<file path="config.mk">
export PLATFORM = asap7
export DESIGN_NAME = if_fetch_ctrl
export DESIGN_NICKNAME = d
export VERILOG_FILES = /design/src/rtl/if_fetch_ctrl.sv
export SDC_FILE = /design/constraint.sdc
export NUM_CORES = 1
export LEC_CHECK = 0
export CAP_MARGIN = 0
export CORE_AREA = 1 1 11.4 21.8
export CORNER = WC
export CTS_BUF_LIST = BUFx8_ASAP7_75t_R
export CTS_CLUSTER_DIAMETER = 40
export CTS_CLUSTER_SIZE = 10
export DETAILED_ROUTE_END_ITERATION = 8
export DIE_AREA = 0 0 12.4 22.8
export DONT_BUFFER_PORTS = 1
export PLACE_DENSITY = 0.74
export SETUP_SLACK_MARGIN = 2.0
export SLEW_MARGIN = 5
export SYNTH_ARGS = -nofsm -noshare
export SYNTH_HDL_FRONTEND = slang
export SYNTH_SLANG_ARGS = --single-unit
</file>
<file path="constraint.sdc">
# times in ps, capacitances in fF
create_clock -name clk -period 1610 [get_ports clk]
set_input_delay 241.5 -clock clk [delete_from_list [all_inputs] [get_ports clk]]
set_output_delay 241.5 -clock clk [all_outputs]
set_load 2 [all_outputs]
</file>
<file path="src/rtl/if_fetch_ctrl.sv">
// Instruction-fetch controller: owns the PC, issues one outstanding imem request, loads IF/ID.
// Response lands in IF/ID one cycle after imem_rvalid; stall_en parks a response in a skid buffer and holds IF/ID.
module if_fetch_ctrl #(
    parameter logic [31:0] RESET_PC = 32'h0000_0000
) (
    input  logic        clk,
    input  logic        rst,
    input  logic        branch,
    input  logic [31:0] redirect_pc,
    input  logic        stall_en,
    output logic        imem_req,
    output logic [31:0] imem_addr,
    input  logic        imem_rvalid,
    input  logic [31:0] imem_rdata,
    output logic        if_id_valid,
    output logic [31:0] if_id_pc,
    output logic [31:0] if_id_inst
);

    typedef enum logic [1:0] {
        S_IDLE = 2'd0,
        S_WAIT = 2'd1,
        S_HELD = 2'd2
    } state_t;

    typedef struct packed {
        logic        valid;
        logic [31:0] pc;
        logic [31:0] inst;
    } if_id_t;

    typedef struct packed {
        logic [31:0] pc;
        logic [31:0] inst;
    } skid_t;

    state_t      state, state_n;
    logic [31:0] pc, pc_n;
    logic        kill, kill_n;
    skid_t       skid, skid_n;
    if_id_t      if_id, if_id_n;
    logic        req_c;

    always_ff @(posedge clk or posedge rst) begin
        if (rst) begin
            state <= S_IDLE;
            pc    <= RESET_PC;
            kill  <= 1'b0;
            skid  <= '0;
            if_id <= '0;
        end else begin
            state <= state_n;
            pc    <= pc_n;
            kill  <= kill_n;
            skid  <= skid_n;
            if_id <= if_id_n;
        end
    end

    always_comb begin
        state_n       = state;
        pc_n          = pc;
        kill_n        = kill;
        skid_n        = skid;
        if_id_n       = if_id;
        req_c         = 1'b0;
        // A free pipeline with nothing to load takes a bubble; a stalled one keeps its entry.
        if_id_n.valid = stall_en ? if_id.valid : 1'b0;

        if (branch) begin
            pc_n          = {redirect_pc[31:2], 2'b00};
            if_id_n.valid = 1'b0;
            unique case (state)
                S_IDLE: state_n = S_IDLE;
                S_WAIT: begin
                    if (imem_rvalid) begin
                        state_n = S_IDLE;
                        kill_n  = 1'b0;
                    end else begin
                        kill_n  = 1'b1;
                    end
                end
                S_HELD:  state_n = S_IDLE;
                default: state_n = S_IDLE;
            endcase
        end else begin
            unique case (state)
                S_IDLE: begin
                    req_c = !stall_en;
                    if (!stall_en) state_n = S_WAIT;
                end
                S_WAIT: begin
                    if (imem_rvalid) begin
                        if (kill) begin
                            // Wrong-path response; pc already holds the redirect target.
                            kill_n  = 1'b0;
                            state_n = S_IDLE;
                        end else if (!stall_en) begin
                            if_id_n = '{valid: 1'b1, pc: pc, inst: imem_rdata};
                            pc_n    = pc + 32'd4;
                            state_n = S_IDLE;
                        end else begin
                            skid_n  = '{pc: pc, inst: imem_rdata};
                            state_n = S_HELD;
                        end
                    end
                end
                S_HELD: begin
                    if (!stall_en) begin
                        if_id_n = '{valid: 1'b1, pc: skid.pc, inst: skid.inst};
                        pc_n    = pc + 32'd4;
                        state_n = S_IDLE;
                    end
                end
                default: state_n = S_IDLE;
            endcase
        end
    end

    assign imem_req    = req_c && !rst;
    assign imem_addr   = pc;
    assign if_id_valid = if_id.valid;
    assign if_id_pc    = if_id.pc;
    assign if_id_inst  = if_id.inst;

endmodule

</file>
==> results of run 1 <==
[routing by layer]
layer  up-vias  GRT usage (%)  wire length (um)
M1        2822              -                 -
M2        4527          22.67               797
M3         552          22.99              1314
M4          91          4.669               327
M5           0          3.170                92
M6           0              0                 0
M7           -              0                 0
[critical path, stage by stage]
cell and delay [ps]:
INVx1 9, OR4x1 103, OR3x1 136, BUFx5 134, NAND2x1 48, OA21x2 41
[synthesized netlist by cell type]
library cell / count
OA22x2: 1
AND4x1: 3
OR5x1: 11
AOI21x1: 3
AO32x1: 5
NOR2x1: 12
NOR3x1: 1
OR2x2: 6
OAI21x1: 3
TIELOx1: 1
OR4x1: 14
TIEHIx1: 1
AOI211x1: 3
XNOR2x2: 4
AO221x1: 63
INVx1: 167
BUFx3: 3
OAI22x1: 4
AO31x2: 12
AND5x1: 1
AO22x1: 6
NAND2x1: 68
AO21x1: 27
AND2x2: 21
BUFx2: 64
AND3x1: 2
OR3x1: 11
DFFASRHQNx1: 159
OA21x2: 128
OA211x2: 11
[where the power goes]
| part | leakage, nW | switching, mW | internal, mW |
|---|---|---|---|
| clock network | 77.7 | 0.0326 | 0.0348 |
| registers | 400 | 0.0196 | 0.145 |
| logic | 568 | 0.0600 | 0.0553 |
| total | 1050 | 0.112 | 0.235 |
[worst max-delay path by stage]
stage	startpoint	end	slack, ps	cells after the start
finish	imem_rvalid	skid[0]	915	6
floorplan	rst	imem_req	177	2
global route	state[1]	skid[0]	908	5
CTS	imem_rvalid	skid[0]	938	6
detailed placement	imem_rvalid	skid[0]	844	6
global placement	imem_rvalid	skid[51]	846	6
[stage by stage]
stage               utilization [%]  instances  hold WS [ps]
finish                        61.41       1100         102.4
global route                  61.41       1100         104.7
CTS                           61.41       1100         102.8
detailed placement            59.38       1068         102.3
global placement              59.38       1068         101.9
floorplan                         -        974         100.4
[flip-flops by register name, summed over array words and instances (netlist names)]
signal / flops
skid: 62
kill: 1
if_id_valid: 1
if_id_pc: 31
imem_addr: 30
if_id_inst: 32
state: 2
[cell type report]
type | count | area share (%)
repair buffers | 9 | 0.5803
tie cells | 161 | 5.390
clock inverters | 12 | 0.6361
clock buffers | 20 | 2.678
well taps | 152 | 3.392
multi-input cells | 420 | 35.55
flip-flops and latches | 159 | 46.13
inverters | 167 | 5.636
[logic make-up after synthesis]
group,after synthesis,synth area share [%]
compound gates,266,26.90
flops,159,50.63
simple gates,150,11.59
other cells,2,0.07348
xor+xnor,4,0.5389
buf+inv,234,10.28
==> reports/metrics.yaml, run 1 <==
global_routing:
  grt_pass1_wl_mm: 3.908
  grt_max_degree: 81
  gr-total-overflow: 0
  grt_pass1_vias: 7117
  grtUsageTotal_pct: 10.89
setup_path:
  end_kind: "flip-flop"
  worstPathArrival_ps: 752
  r2r_cells: 5
  path_max_fanout: 80
  cp-start-kind: "input pin"
  crit_type: "in2reg"
  reg2reg_to: "skid[53]"
  rrSetupSlack_ps: 922
  rr_startpoint: "state[1]"
  cp.required_ps: 1667
yosys:
  netlist_area_um2: 119.0
  syn_inst: 815
  ys_top_cells_by_area: "DFFASRHQNx1 51%, OA21x2 11%, AO221x1 7.7%"
  synth_top_area_cell: "DFFASRHQNx1"
  ys_seq_elements: 159
  synth_cell_types: 30
  synth-seq-area-share_pct: 50.63
  yosys_warnings: 1
  syn_area_per_cell_um2: 0.1461
  synth.top_cell.area_share_pct: 50.63
outcome:
  outcome: "finished, final reports clean"
timing:
  fin_skew_ps: 6.675
  fin_crit_sh_pct: 43.14
  slew_headroom_pct: 17.97
  rsz0062_at_grt: "no"
  fin_setup_tns_ps: 0
  finalCriticalPeriod_ps: 694.5
  slew_viol_final: 0
  tightest_slew_ps: 262.5
  worst_slack_ps: 915.5
  hold_viol: 0
  setup_viol: 0
  fmax_mhz: 1440
worst_hold_path:
  worstHoldPathType: "reg2reg"
  holdPathEnd: "skid[14]"
  hold_depth: 2
  min_from: "skid[14]"
layout:
  layout_common_cells: "167 x INVx1, 159 x DFFASRHQNx1, 159 x TIEHIx1, 128 x OA21x2, 68 x NAND2x1"
  regArea_um2: 60.27
  syn2layout_area_growth_pct: 9.748
  drive_above_1_share_pct: 23.63
  final_common_cell: "INVx1"
  multi_input_area_um2: 46.45
  final_net_count: 1004
  fillers: 1129
  final_area_um2: 130.7
  num_antenna_cells: 0
power_and_ir_drop:
  powerDensity_mw_per_mm2: 2667
  p_leak_nw: 1046
  finalPower_mw: 0.3484
  max-vdd-ir-drop_mv: 1.215
clocking:
  clock_tree.buffer_depth: 2
  numCtsBuffers: 17
  root_buffer: "BUFx8"
  cts.clk_slew.worst_paths_ps: 24
  cts-resized-gates: 0
  cts.sinks: 159
  htree_levels: 4
  postCtsHoldBufs: 0
  insertion_delay_ps: 92
  postCtsSetupBuffers: 0
  cts_tree: "built"
route:
  final_antenna_net_count: 0
  via_per_inst: 7.265
  drcViolationCount: 0
  wire_per_inst_um: 2.301
  route.final.wire_length_mm: 2.531
  via_count: 7992
  drt_iter0_markers: 193
  drt_first_pass_iters: 4
run:
  maxCapViolCount: 0
placed_design:
  placed_area_um2: 126.3
  io_buffers: 0
  hpwl_mm: 1.741
  dp_slack_ps: 843.9
  gp_congestion: 0.5303
floorplan:
  core_area_um2: 212.8
  fp.dieW_um: 12.40
  die-area_um2: 282.7
  initial_core_util_pct: 55.96
  num_rows: 76
  ios: 167
  die_h_um: 22.80
Note: power is estimated with default switching activity, not from simulation.
==> run 2, diff against run 1 <==
Settings changed: PLACE_DENSITY 0.74 to 0.77.
Clock period 1610 ps to 630 ps, I/O delays scaled along.
==> run 2 against run 1 <==
Net effect: sequential power increased to 2.6 times the previous value; routed wire length increased by 1.0%; register-to-register slack got worse by 830 ps; sequential cell count unchanged; setup slack got worse by 830 ps; clock skew increased by 0.60 ps; critical path type is now reg2reg; largest power group unchanged; highest routed layer unchanged.
==> reports/metrics.yaml, run 2 (same netlist as run 1, synthesis figures left out) <==
power_and_ir_drop:
  p_leak_nw: 1080
  max-vdd-ir-drop_mv: 3.801
  powerDensity_mw_per_mm2: 6737
global_routing:
  grt_max_degree: 60
  grt_pass1_wl_mm: 3.937
  grt_pass1_vias: 7148
  grtUsageTotal_pct: 11.08
  gr-total-overflow: 0
clocking:
  cts.sinks: 159
  numCtsBuffers: 17
  root_buffer: "BUFx8"
  cts-resized-gates: 0
  cts.clk_slew.worst_paths_ps: 27
  cts_tree: "built"
  insertion_delay_ps: 94
  clock_tree.buffer_depth: 2
  htree_levels: 4
layout:
  largest_reg_flops: 62
  layout_common_cells: "165 x INVx1, 159 x DFFASRHQNx1, 159 x TIEHIx1, 128 x OA21x2, 68 x NAND2x1"
  final_net_count: 1020
  final_area_um2: 132.1
  instances_no_fill: 1116
  num_antenna_cells: 0
  final_common_cell: "INVx1"
  syn2layout_area_growth_pct: 10.94
  drive_above_1_share_pct: 25.10
  regMostFlops: "skid"
setup_path:
  cp-start-kind: "flip-flop"
  worstPathArrival_ps: 625
  path_max_fanout: 19
  end_kind: "flip-flop"
  crit_type: "reg2reg"
  cp.required_ps: 712
route:
  dr_wl_m4_um: 338
  drt_first_pass_iters: 4
  via_per_inst: 7.258
  route.final.wire_length_mm: 2.557
  drcViolationCount: 0
  wirelength_m2_um: 795
  wl_m3_mm: 1.317
  drt_iter0_markers: 203
  final_antenna_net_count: 0
  wire_per_inst_um: 2.291
  via_count: 8100
timing:
  rsz0062_at_grt: "no"
  setup_viol: 0
  slew_viol_final: 0
  fin_skew_ps: 7.271
  fmax_mhz: 1844
  fin_setup_tns_ps: 0
  slew_headroom_pct: 26.00
  hold_viol: 0
  finalCriticalPeriod_ps: 542.4
  worst_slack_ps: 87.56
  fin_hold_ws_ps: 9.269
  tightest_slew_ps: 236.8
  fin_crit_sh_pct: 86.10
run:
  maxCapViolCount: 0
floorplan:
  die-area_um2: 282.7
  fp.dieW_um: 12.40
  die_h_um: 22.80
  ios: 167
  num_rows: 76
  initial_core_util_pct: 55.96
  core_area_um2: 212.8
placed_design:
  gp_congestion: 0.5362
  io_buffers: 0
  placed_area_um2: 127.1
  hpwl_mm: 1.746
  dp_slack_ps: 103.2
  place_inst: 1075
worst_hold_path:
  worstHoldPathType: "in2reg"
outcome:
  outcome: "finished, final reports clean"
run 2: metal layers:
layer	part of all wire [%]	track usage, %	vias to the layer above
M3	52	22.83	634
M2	31	22.98	4520
M5	4.1	3.896	0
M1	-	-	2854
M7	0	0	-
M4	13	4.884	92
M6	0	0	0
run 2: critical path, stage by stage (launching register included):
cell,delay [ps]
DFFASRHQNx1,107
INVx1,44
OR4x1,106
AO21x1,117
OR5x1,89
OA211x2,59
run 2: report_power, final:
group          internal, mW  switching (mW)
Clock                0.0832          0.0887
Sequential            0.370          0.0507
Combinational         0.143           0.153
Total                 0.596           0.293
run 2: per-stage QoR:
step | util (%) | total power, mW
2_1_floorplan | - | 0.6916
3_3_place_gp | 59.76 | 0.7169
3_5_place_dp | 59.76 | 0.7212
4_1_cts | 61.80 | 0.8926
5_1_grt | 62.08 | 0.9199
6_report | 62.08 | 0.8898
run 2: final cells by class:
| type | instances | area, um^2 |
|---|---|---|
| Clock inverter | 14 | 1.123 |
| Multi-Input combinational cell | 420 | 46.45 |
| Timing Repair Buffer | 25 | 2.202 |
| Clock buffer | 18 | 3.149 |
| Fill cell | 1089 | 80.69 |
| Tap cell | 152 | 4.432 |
| Tie cell | 161 | 7.042 |
| Sequential cell | 159 | 60.27 |
| Inverter | 167 | 7.392 |
run 2: repair_timing:
| item | in CTS | in global routing |
|---|---|---|
| hold buffers | 1 | 8 |
| setup buffers | 0 | 0 |
| endpoints found under the hold margin | 6 | 8 |
| endpoints found under the setup margin | 0 | 0 |
run 2: final timing paths:
path                                      from             to  slack (ps)  cells past startpoint
worst max-delay path                  state[1]  imem_addr[22]          88                      5
max in group asynchronous                  rst       skid[19]         382                      3
worst max register to register        state[1]  imem_addr[22]          88                      5
worst min register to register         skid[1]        skid[1]         103                      2
min in group asynchronous                  rst  if_id_inst[1]          33                      2
worst min-delay path            imem_rdata[28]       skid[28]           9                      1
==> run 3, diff against run 2 <==
Settings changed: RECOVER_POWER set to 100.
==> run 3 against run 2 <==
Net effect: the run now ends with slew limit unresolved; cell count unchanged; register-to-register slack worse by 28 ps; fmax down 5.0%; final area down 0.15%; first-iteration DRC count unchanged; highest routed layer unchanged.
==> reports/metrics.yaml, run 3 (same netlist as run 1, synthesis figures left out) <==
outcome:
  outcome: "complete, but fails checks"
  violations: "slew limit"
timing:
  tightest_slew_ps: 382.0
  worst_slack_ps: 59.17
  fin_skew_ps: 7.274
  setup_viol: 0
  fin_crit_sh_pct: 90.61
  hold_viol: 0
  fin_setup_tns_ps: 0
  slew_viol_final: 105
  rsz0062_at_grt: "no"
  finalCriticalPeriod_ps: 570.8
  fmax_mhz: 1752
  slew_headroom_pct: -19.36
layout:
  syn2layout_area_growth_pct: 10.77
  fin_util_pct: 61.98
  layout_common_cells: "165 x INVx1, 159 x DFFASRHQNx1, 159 x TIEHIx1, 128 x OA21x2, 68 x NAND2x1"
  regMostFlops: "skid"
  final_net_count: 1020
  drive_above_1_share_pct: 25.10
  instances_no_fill: 1116
  final_area_um2: 131.9
  final_common_cell: "INVx1"
  num_antenna_cells: 0
  largest_reg_flops: 62
route:
  wire_per_inst_um: 2.295
  wirelength_m2_um: 795
  drt_iter0_markers: 203
  drt_first_pass_iters: 4
  dr_wl_m4_um: 341
  final_antenna_net_count: 0
  route.final.wire_length_mm: 2.561
  via_count: 8127
  wl_m3_mm: 1.318
  via_per_inst: 7.282
  drcViolationCount: 0
placed_design:
  io_buffers: 0
  dp_slack_ps: 103.2
  placed_area_um2: 127.1
  gp_congestion: 0.5362
  place_inst: 1075
  hpwl_mm: 1.746
clocking:
  clock_tree.buffer_depth: 2
  htree_levels: 4
  cts-resized-gates: 0
  insertion_delay_ps: 93
  cts_tree: "built"
  cts.clk_slew.worst_paths_ps: 27
  cts.sinks: 159
  postCtsSetupBuffers: 0
  numCtsBuffers: 17
  root_buffer: "BUFx8"
  postCtsHoldBufs: 1
power_and_ir_drop:
  p_leak_nw: 1073
  powerDensity_mw_per_mm2: 6749
  max-vdd-ir-drop_mv: 3.793
setup_path:
  worstPathArrival_ps: 631
  reg2reg_to: "skid[3]"
  rrSetupSlack_ps: 59
  slowest_stage: "DFFASRHQNx1"
  r2r_cells: 6
  rr_startpoint: "state[1]"
  cp-start-kind: "flip-flop"
  end_kind: "flip-flop"
  cp.required_ps: 691
  path_max_fanout: 51
  crit_type: "reg2reg"
  worstPathCellList: "INVx1, OR4x1, OR3x1, BUFx3, NAND2x1, OA21x2"
  slowest_delay_ps: 108
floorplan:
  core_area_um2: 212.8
  ios: 167
  fp.dieW_um: 12.40
  num_rows: 76
  die_h_um: 22.80
  die-area_um2: 282.7
  initial_core_util_pct: 55.96
global_routing:
  grtUsageTotal_pct: 11.08
  gr-total-overflow: 0
  grt_pass1_vias: 7148
  grt_pass1_wl_mm: 3.937
  grt_max_degree: 60
run:
  maxCapViolCount: 0
worst_hold_path:
  min_from: "imem_rdata[28]"
  holdPathEnd: "skid[28]"
  hold_depth: 1
  worstHoldPathType: "in2reg"
[run 3: cell type report]
class	count	area, um^2
flip-flops and latches	159	60.27
clock inverters	14	1.123
multi-input cells	420	46.45
inverters	167	7.392
fillers	1092	80.89
clock buffers	18	3.149
tie cells	161	7.042
well taps	152	4.432
repair buffers	25	1.997
[run 3: how the worst max path moves through the flow]
stage | end | cells past startpoint | slack, ps | from
after floorplan | imem_req | 2 | 80 | rst
after global placement | if_id_inst[21] | 6 | 102 | state[0]
after detailed placement | if_id_inst[21] | 6 | 103 | state[0]
after CTS | imem_addr[25] | 6 | 96 | imem_addr[9]
after global routing | skid[7] | 6 | 48 | state[1]
final | skid[3] | 6 | 59 | state[1]
[run 3: critical path: cells and delay by family (launching register included)]
family          cells  cell delay [ps]
simple gates        3              223
buf+inv             2              141
flops               1              108
compound gates      1               40
[run 3: per-stage QoR]
step	hold WS (ps)	total power, mW
2_1_floorplan	100.4	0.6916
3_3_place_gp	101.9	0.7169
3_5_place_dp	102.3	0.7212
4_1_cts	0.1227	0.8926
5_1_grt	0.8404	0.9201
6_report	9.398	0.8899
[run 3: power breakdown]
group / internal (mW) / leakage, nW / switching [mW]
Clock: 0.0832 / 76.7 / 0.0887
Sequential: 0.370 / 400 / 0.0507
Combinational: 0.142 / 596 / 0.153
[run 3: per-layer routing]
layer | vias up | global-route usage [%] | share of wire, %
M7 | - | 0 | 0
M6 | 0 | 0 | 0
M5 | 0 | 3.896 | 4.1
M4 | 86 | 4.884 | 13
M3 | 641 | 22.83 | 51
M2 | 4546 | 22.98 | 31
M1 | 2854 | - | -
